## src/rtl/alu_com.sv

```systemverilog
// Shared alu operation encoding used by the alu and its initiators.
// Codes outside the named set are reserved and treated as illegal.
package alu_com;

  typedef logic [3:0] aluop;

  localparam aluop aluopADD = 4'd0;
  localparam aluop aluopSUB = 4'd1;
  localparam aluop aluopAND = 4'd2;
  localparam aluop aluopOR  = 4'd3;
  localparam aluop aluopXOR = 4'd4;
  localparam aluop aluopSHL = 4'd5;
  localparam aluop aluopSHR = 4'd6;

endpackage

```

## src/rtl/alu_cmd_issuer.sv

```systemverilog
// Command FIFO in front of a combinational alu; one issue per cycle,
// result captured into a valid/ready response register.
module alu_cmd_issuer
  import alu_com::*;
#(
  parameter int WIDTH = 32,
  parameter int DEPTH = 4,
  parameter int TAG_W = 4
) (
  input  logic             clk_i,
  input  logic             rst_ni,
  input  logic             cmd_valid_i,
  output logic             cmd_ready_o,
  input  logic [WIDTH-1:0] cmd_a_i,
  input  logic [WIDTH-1:0] cmd_b_i,
  input  aluop             cmd_op_i,
  input  logic [TAG_W-1:0] cmd_tag_i,
  input  logic             flush_i,
  output logic [WIDTH-1:0] alu_a_o,
  output logic [WIDTH-1:0] alu_b_o,
  output aluop             alu_op_o,
  input  logic [WIDTH-1:0] alu_data_i,
  output logic             rsp_valid_o,
  input  logic             rsp_ready_i,
  output logic [WIDTH-1:0] rsp_data_o,
  output logic [TAG_W-1:0] rsp_tag_o,
  output logic             rsp_zero_o,
  output logic             rsp_err_o,
  output logic [15:0]      issued_o
);

  localparam int AW = $clog2(DEPTH);
  localparam logic [AW:0] PTR_ONE = 1;

  typedef enum logic [1:0] {
    IDLE,
    RUN,
    STALL
  } state_t;

  state_t state_q, state_d;

  logic [WIDTH-1:0] mem_a   [DEPTH];
  logic [WIDTH-1:0] mem_b   [DEPTH];
  aluop             mem_op  [DEPTH];
  logic [TAG_W-1:0] mem_tag [DEPTH];

  logic [AW:0]      wp, rp;
  logic [AW-1:0]    wa, ra;
  logic             empty, full;
  logic             push, issue;
  logic             err;
  logic [WIDTH-1:0] res;

  assign wa    = wp[AW-1:0];
  assign ra    = rp[AW-1:0];
  assign empty = (wp == rp);
  assign full  = (wp[AW] != rp[AW]) && (wa == ra);

  assign cmd_ready_o = !full;

  assign push  = cmd_valid_i && !full && !flush_i;
  assign issue = !empty && (!rsp_valid_o || rsp_ready_i) && !flush_i;

  // Bus is parked at zero/ADD whenever nothing is issued.
  assign alu_a_o  = issue ? mem_a[ra]  : '0;
  assign alu_b_o  = issue ? mem_b[ra]  : '0;
  assign alu_op_o = issue ? mem_op[ra] : aluopADD;

  always_comb begin
    err = 1'b1;
    unique case (mem_op[ra])
      aluopADD, aluopSUB, aluopAND, aluopOR,
      aluopXOR, aluopSHL, aluopSHR: err = 1'b0;
      default: err = 1'b1;
    endcase
  end

  assign res = err ? '0 : alu_data_i;

  always_ff @(posedge clk_i or negedge rst_ni) begin
    if (!rst_ni) begin
      wp <= '0;
      rp <= '0;
    end else if (flush_i) begin
      rp <= wp;
    end else begin
      if (push)  wp <= wp + PTR_ONE;
      if (issue) rp <= rp + PTR_ONE;
    end
  end

  always_ff @(posedge clk_i) begin
    if (push) begin
      mem_a[wa]   <= cmd_a_i;
      mem_b[wa]   <= cmd_b_i;
      mem_op[wa]  <= cmd_op_i;
      mem_tag[wa] <= cmd_tag_i;
    end
  end

  always_ff @(posedge clk_i or negedge rst_ni) begin
    if (!rst_ni) begin
      rsp_valid_o <= 1'b0;
      rsp_data_o  <= '0;
      rsp_tag_o   <= '0;
      rsp_zero_o  <= 1'b0;
      rsp_err_o   <= 1'b0;
    end else if (flush_i) begin
      rsp_valid_o <= 1'b0;
    end else if (issue) begin
      rsp_valid_o <= 1'b1;
      rsp_data_o  <= res;
      rsp_tag_o   <= mem_tag[ra];
      rsp_zero_o  <= (res == '0);
      rsp_err_o   <= err;
    end else if (rsp_ready_i) begin
      rsp_valid_o <= 1'b0;
    end
  end

  always_ff @(posedge clk_i or negedge rst_ni) begin
    if (!rst_ni)    issued_o <= '0;
    else if (issue) issued_o <= issued_o + 16'd1;
  end

  always_ff @(posedge clk_i or negedge rst_ni) begin
    if (!rst_ni) state_q <= IDLE;
    else         state_q <= state_d;
  end

  always_comb begin
    state_d = state_q;
    if (flush_i) begin
      state_d = IDLE;
    end else begin
      unique case (state_q)
        IDLE: if (push) state_d = RUN;
        RUN: begin
          if (rsp_valid_o && !rsp_ready_i && !empty)
            state_d = STALL;
          else if (empty && !push && (!rsp_valid_o || rsp_ready_i))
            state_d = IDLE;
        end
        STALL: if (rsp_ready_i) state_d = RUN;
        default: state_d = IDLE;
      endcase
    end
  end

endmodule

```

## config.mk

```make
export PLATFORM = ihp-sg13g2
export DESIGN_NAME = alu_cmd_issuer
export DESIGN_NICKNAME = d
export VERILOG_FILES = /design/src/rtl/alu_com.sv /design/src/rtl/alu_cmd_issuer.sv
export SDC_FILE = /design/constraint.sdc
export NUM_CORES = 1
export LEC_CHECK = 0
export ABC_AREA = 1
export BUFFER_PORTS_ARGS = -buffer_cell sg13g2_buf_2
export CAP_MARGIN = 20
export CORE_MARGIN = 25
export CORE_UTILIZATION = 55
export CTS_CLUSTER_SIZE = 4
export DETAILED_ROUTE_END_ITERATION = 8
export GPL_TIMING_DRIVEN = 0
export HOLD_SLACK_MARGIN = 0.08
export PLACE_DENSITY = 0.88
export SLEW_MARGIN = 20
export SYNTH_ARGS = -nofsm -noshare
export SYNTH_HDL_FRONTEND = slang
export SYNTH_SLANG_ARGS = --single-unit
```

## constraint.sdc

```tcl
create_clock -name clk_i -period 3.4 [get_ports clk_i]
set_input_delay 0 -clock clk_i [delete_from_list [all_inputs] [get_ports clk_i]]
set_output_delay 0 -clock clk_i [all_outputs]
set_load 0.05 [all_outputs]
```

Yosys cells after proc, flatten, opt, wreduce, memory -nomap -nowiden
Memory sizes are Yosys's and may differ from the RTL's. A register that Yosys moved wholly into a read port is not among the register bits.
Cells that the tools add are included.
{ "totals": {"regBits": 57, "ramBits": 288, "output_inout_bits": 124, "elab_cells": 54, "memories": 4} }
{ "memory_table": {"columns": ["name", "depth", "word_bits", "read_ports", "rd_ports_with_merged_regs", "wr", "line", "rtl"], "rows": [
  ["mem_a", 4, 32, 1, 0, 1, "alu_cmd_issuer.sv:43", "logic [WIDTH-1:0] mem_a [DEPTH];"],
  ["mem_b", 4, 32, 1, 0, 1, "alu_cmd_issuer.sv:44", "logic [WIDTH-1:0] mem_b [DEPTH];"],
  ["mem_op", 4, 4, 1, 0, 1, "alu_cmd_issuer.sv:45", "aluop mem_op [DEPTH];"],
  ["mem_tag", 4, 4, 1, 1, 1, "alu_cmd_issuer.sv:46", "logic [TAG_W-1:0] mem_tag [DEPTH];"]
]} }
{ "op_classes": {"addsub": 3, "n_eq_ne": 9, "mux": 12, "n_bitwise": 1, "n_reduce_logical": 18} }
{ "ops": {"columns": ["op", "count"], "rows": [
  ["two-way mux 32 bit", 3],
  ["logical NOT 32 bit", 1],
  ["adder 16 x 1 -> 16 bit (second input constant)", 1],
  ["equality test 4 x 3 -> 1 bit (second input constant)", 3],
  ["equality test 4 x 2 -> 1 bit (second input constant)", 2],
  ["OR reduction 7 bit", 1],
  ["adder 3 x 1 -> 3 bit (second input constant)", 2],
  ["two-way mux 1 bit", 6],
  ["two-way mux 3 bit", 2],
  ["logical AND 1 bit", 5],
  ["logical NOT 1 bit", 5],
  ["equality test 4 x 1 -> 1 bit (second input constant)", 1],
  ["logical NOT 4 bit", 1],
  ["two-way mux 4 bit", 1],
  ["AND reduction 2 bit", 2],
  ["equality test 3 bit", 1],
  ["nonzero test 3 bit", 1],
  ["equality test 2 bit", 1],
  ["nonzero test 2 bit", 1],
  ["logical OR 1 bit", 1],
  ["inequality test 1 bit", 1],
  ["inverter 1 bit", 1]
]} }

Logic depth before layout (Yosys ltp)
{ "logic_depth": {"ltp_word": 7, "depth_mapped": 15, "depth_no_buf": 13} }

Worst setup path before layout
OpenSTA, ideal clock, no wires.
{ "synth_timing": {"kind": "flip-flop to flip-flop", "start": "register wp[0]", "end": "register wp[1]", "arrival_ns": 1.367, "required_time_ns": 3.275, "path_slack_ns": 1.908, "path_stages_with_launch": 11, "n_path_buf": 4, "period_less_slack_ns": 1.492, "cell_sequence": "dfrbpq_1 > buf_2 > xnor2_1 > nand3b_1 > nand2_1 > inv_2 > nand3_1 > buf_4 > buf_8 > buf_8 > nand3_1"} }
{ "synth_between": {"elab_chain_cells": 6, "word_cells_on_any_way": 7} }
{ "synth_rtl": {"columns": ["item", "line", "rtl"], "rows": [
  ["from (decl)", "alu_cmd_issuer.sv:48", "logic [AW:0] wp, rp;"],
  ["from (signal assigned)", "alu_cmd_issuer.sv:88", "if (push) wp <= wp + PTR_ONE;"],
  ["equality test 2 bit", "alu_cmd_issuer.sv:58", "assign full = (wp[AW] != rp[AW]) && (wa == ra);"],
  ["logical AND 1 bit", "alu_cmd_issuer.sv:58", null],
  ["logical NOT 1 bit", null, null],
  ["net cmd_ready_o", "alu_cmd_issuer.sv:13", "output logic cmd_ready_o,"],
  ["logical AND 1 bit (2 in series)", "alu_cmd_issuer.sv:62", "assign push = cmd_valid_i && !full && !flush_i;"],
  ["AND reduction 2 bit (no line)", null, null]
]} }
The timed path passes the listed nets, and every way through them passes these cells.
A chain may end at the register's enable or synchronous reset.

Worst setup path after layout
{ "layout_timing": {"start": "register rp[0]", "end": "output alu_a_o[13]"} }
{ "layout_between": {"elab_chain_cells": 5, "word_cells_on_any_way": 6} }
{ "layout_rtl": {"columns": ["item", "line", "rtl"], "rows": [
  ["from (decl)", "alu_cmd_issuer.sv:48", null],
  ["from (signal assigned)", "alu_cmd_issuer.sv:86", "rp <= wp;"],
  ["from (signal assigned)", "alu_cmd_issuer.sv:89", "if (issue) rp <= rp + PTR_ONE;"],
  ["equality test 3 bit", "alu_cmd_issuer.sv:57", "assign empty = (wp == rp);"],
  ["logical NOT 1 bit", null, null],
  ["logical AND 1 bit (2 in series)", "alu_cmd_issuer.sv:63", "assign issue = !empty && (!rsp_valid_o || rsp_ready_i) && !flush_i;"],
  ["two-way mux 32 bit *", "alu_cmd_issuer.sv:66", "assign alu_a_o = issue ? mem_a[ra] : '0;"],
  ["to (decl)", "alu_cmd_issuer.sv:19", "output logic [WIDTH-1:0] alu_a_o,"]
]} }
Mark *: on every way between the ends. The rest lies on a longest branch, timed or not.

==> results.txt <==
total track usage: 14.30%
hpwl dp: 56.49 mm
Hold Crit Class: in -> async
fin nets: 2695
crit-path max FO: 8
kind of end point of the critical path: output pin
core area: 0.05215 mm2
final count of hold timing violations: 0
final period utilization: 88.77%
Antenna diodes: 0
synth-to-layout area growth: 41.02%
status: finished, violations left
1st-iter DRT viols: 1595
Slew Viols, Final: 0
clock sinks: 349
drt via density: 6.327
CTS clk-pin slew, worst paths: 0.02 ns
failing checks: max-fanout violations
worst setup path class: reg -> out
final setup fails: 0
row count: 60
largest net degree at the start of global routing: 17
WHS: 0.1789 ns
skew final: 0.02573 ns
worst-margin pin slew: 0.4080 ns
Flop pwr share: 41.0%
clock group share of total power: 31.1%
PortBufs: 231
GP Congestion: 0.5700
sequential area share after synthesis: 58.37%
Sw Ratio: 30.01%
RSZ-0062 raised after global routing: no
Buffers & Inverters on Critical Path: 9
Main synth FF type: dfrbpq_1
Worst slew margin: 83.73%
TritonCTS buffer count: 105
YS warnings: 1
H-tree Lvls: 4
CP arrival: 3.02 ns
Clk Tree Root Cell: buf_8
crit path launch type: flop
Crit path largest cell delay: 0.31 ns
Total Power: 21170 uW
initial antenna violation count: 1
Synth Instances: 1721
power per cell area: 512.4 mW/mm2
worst vdd ir: 10250 uV
Routed Antenna Nets: 0
drt pass-1 iters: 5
#FFs+latches synth: 349
crit path cell chain: buf_8 -> buf_1 -> xnor2_1 -> nand3_1 -> nand2_1 -> buf_2 -> buf_1 -> buf_2 -> buf_1 -> buf_2 -> buf_1 -> a21oi_1 -> buf_2
setup TNS: 0 ns
Internal Power: 14810 uW
io pins: 233
Tmin final: 3.018 ns
drt wl/cell: 33.79 um
Tap Count: 0
GR Overflow Total: 0
max-cap violations: 0
Data required, critical path: 3.40 ns
Achievable Freq: 331.3 MHz
Net Sw Power: 6353 uW
die area: 0.07883 mm2
Die Span Y: 280.8 um
Post-Syn Area: 0.02929 mm2
drt total wl: 87.66 mm
post-cts sizing count: 0
crit-path leading delay family: buffers and inverters
DRC viols: 0
leakage power: 1.102 uW
first-pass GRT wire length: 127.3 mm
initial core utilization: 56.17%
vias in the first global route: 16004
Max Root-Sink Buffers: 3
Slowest cell on crit path: buf_1
max-fanout violation count: 1
DR vias: 16411
ratio of cells with drive above 1 in the final layout: 17.15%
synth unique cells: 29
synthesized area per cell: 17.02 um2
combinational share of power: 28.0%
CTS tree: built
worst skew pair latency: 0.41 ns
die outline width: 280.8 um
-- placed cells by master (no fill, tap or decap), types with 4 or more instances in the layout --
| master | netlist | routed |
|---|---|---|
| o21ai_1 | 301 | 301 |
| buf_16 | 0 | 112 |
| buf_2 | 49 | 280 |
| a22oi_1 | 69 | 69 |
| inv_1 | 119 | 120 |
| buf_1 | 41 | 173 |
| dlygate4sd3_1 | 0 | 108 |
| nand3_1 | 86 | 86 |
| a21o_1 | 28 | 28 |
| buf_4 | 8 | 8 |
| nand2b_1 | 135 | 135 |
| xnor2_1 | 19 | 19 |
| nor2_1 | 19 | 19 |
| nor3_1 | 29 | 29 |
| buf_8 | 28 | 29 |
| nand2_1 | 321 | 321 |
| a21oi_1 | 85 | 85 |
| dfrbpq_1 | 349 | 349 |
| nor2b_1 | 10 | 10 |
| mux2_1 | 4 | 4 |
| tiehi | 1 | 288 |
-- worst reg2reg max path, stage delays in order, from the launching register on --
cell and delay, ns:
dfrbpq_1 0.19, buf_8 0.08, buf_1 0.23, xnor2_1 0.19
nand3b_1 0.20, nand2_1 0.15, inv_2 0.07, nand3_1 0.05
buf_4 0.09, buf_1 0.24, buf_8 0.16, buf_1 0.33
buf_8 0.18, buf_1 0.25, o21ai_1 0.15
-- Yosys cell counts, types with 2 or more instances --
| master | count | area share [%] |
|---|---|---|
| nor2_2 | 3 | 0.11 |
| nand2_1 | 321 | 8.0 |
| xnor2_1 | 19 | 0.94 |
| a21o_1 | 28 | 1.2 |
| o21ai_1 | 301 | 9.3 |
| nand2b_1 | 135 | 4.2 |
| nor2b_2 | 3 | 0.13 |
| a22oi_1 | 69 | 2.6 |
| buf_2 | 49 | 1.5 |
| inv_1 | 119 | 2.2 |
| nand3_1 | 86 | 2.7 |
| xor2_1 | 2 | 0.099 |
| nand2_2 | 3 | 0.11 |
| buf_1 | 41 | 1.0 |
| nor3_2 | 2 | 0.11 |
| nor3_1 | 29 | 0.90 |
| a21oi_1 | 85 | 2.6 |
| buf_4 | 8 | 0.40 |
| inv_4 | 3 | 0.11 |
| buf_8 | 28 | 2.3 |
| dfrbpq_1 | 349 | 58 |
| mux2_1 | 4 | 0.25 |
| nor2_1 | 19 | 0.47 |
| nor2b_1 | 10 | 0.31 |
-- layer usage --
layer | GRT usage [%] | wire, um | vias up
Metal5 | 0.03082 | 203 | -
Metal4 | 2.745 | 10260 | 33
Metal3 | 19.59 | 34230 | 1178
Metal2 | 36.95 | 42960 | 7722
Metal1 | - | - | 7478
-- kinds of logic after synthesis --
| logic type | synth area share (%) |
|---|---|
| flops | 58.37 |
| xor+xnor | 1.041 |
| simple gates | 17.05 |
| buf+inv | 7.533 |
| other cells | 0.02478 |
| compound gates | 15.73 |
| mux | 0.2478 |
-- through the flow --
stage	std cells	util, %	worst slack [ns]	instance area [um2]
after detailed placement	2371	66.02	0.8533	34430
after global routing	2594	79.22	0.1692	41310
after global placement	2239	64.19	1.812	33470
final	2594	79.22	0.3818	41310
after floorplan	2008	-	1.908	31370
after CTS	2594	79.22	0.4999	41310
-- cell type report --
class	count	area, um2
Buffer	126	1519
Clock buffer	113	5104
Clock inverter	2	12.70
Fill cell	1815	10840
Inverter	123	687.7
Multi-Input combinational cell	1122	9981
Sequential cell	349	17100
Tie cell	288	2090
Timing Repair Buffer	471	4817
-- worst paths after layout --
check | slack (ns) | endpoint | from | cells past startpoint
min | 0.18 | wp[2]$_DFFE_PN0P_ | rst_ni | 2
min reg2reg | 0.28 | mem_b[1][4]$_DFFE_PP_ | mem_b[1][4]$_DFFE_PP_ | 2
max | 0.38 | alu_a_o[13] | rp[0]$_DFFE_PN0P_ | 13
max reg2reg | 0.70 | mem_b[0][14]$_DFFE_PP_ | rp[0]$_DFFE_PN0P_ | 14
max in group asynchronous | 2.16 | rsp_tag_o[0]$_DFFE_PN0P_ | rst_ni | 6
min in group clk_i | 0.20 | rsp_data_o[22]$_DFFE_PN0P_ | alu_data_i[22] | 4
-- what timing repair did --
item                                   4_1_cts  5_1_grt
hold buffers                               108        0
setup buffers                                0        0
endpoints found under the hold margin      329        0
-- sequential cells by signal, indices dropped and copies added, names as in the netlist --
name,count
rsp_err_o,1
mem_b,128
rp,3
rsp_tag_o,4
mem_a,128
wp,3
mem_tag,16
rsp_valid_o,1
rsp_data_o,32
rsp_zero_o,1
mem_op,16
issued_o,16
-- power by group through the flow --
stage	clock, uW	sequential, uW	combinational (uW)
6_report	6570	8670	5920
5_1_grt	6720	8770	6330
4_1_cts	6500	8620	5730
3_5_place_dp	0	8600	5490
3_3_place_gp	0	8530	5080
2_1_floorplan	0	8810	3340
Power figures use the tool's default switching activity.
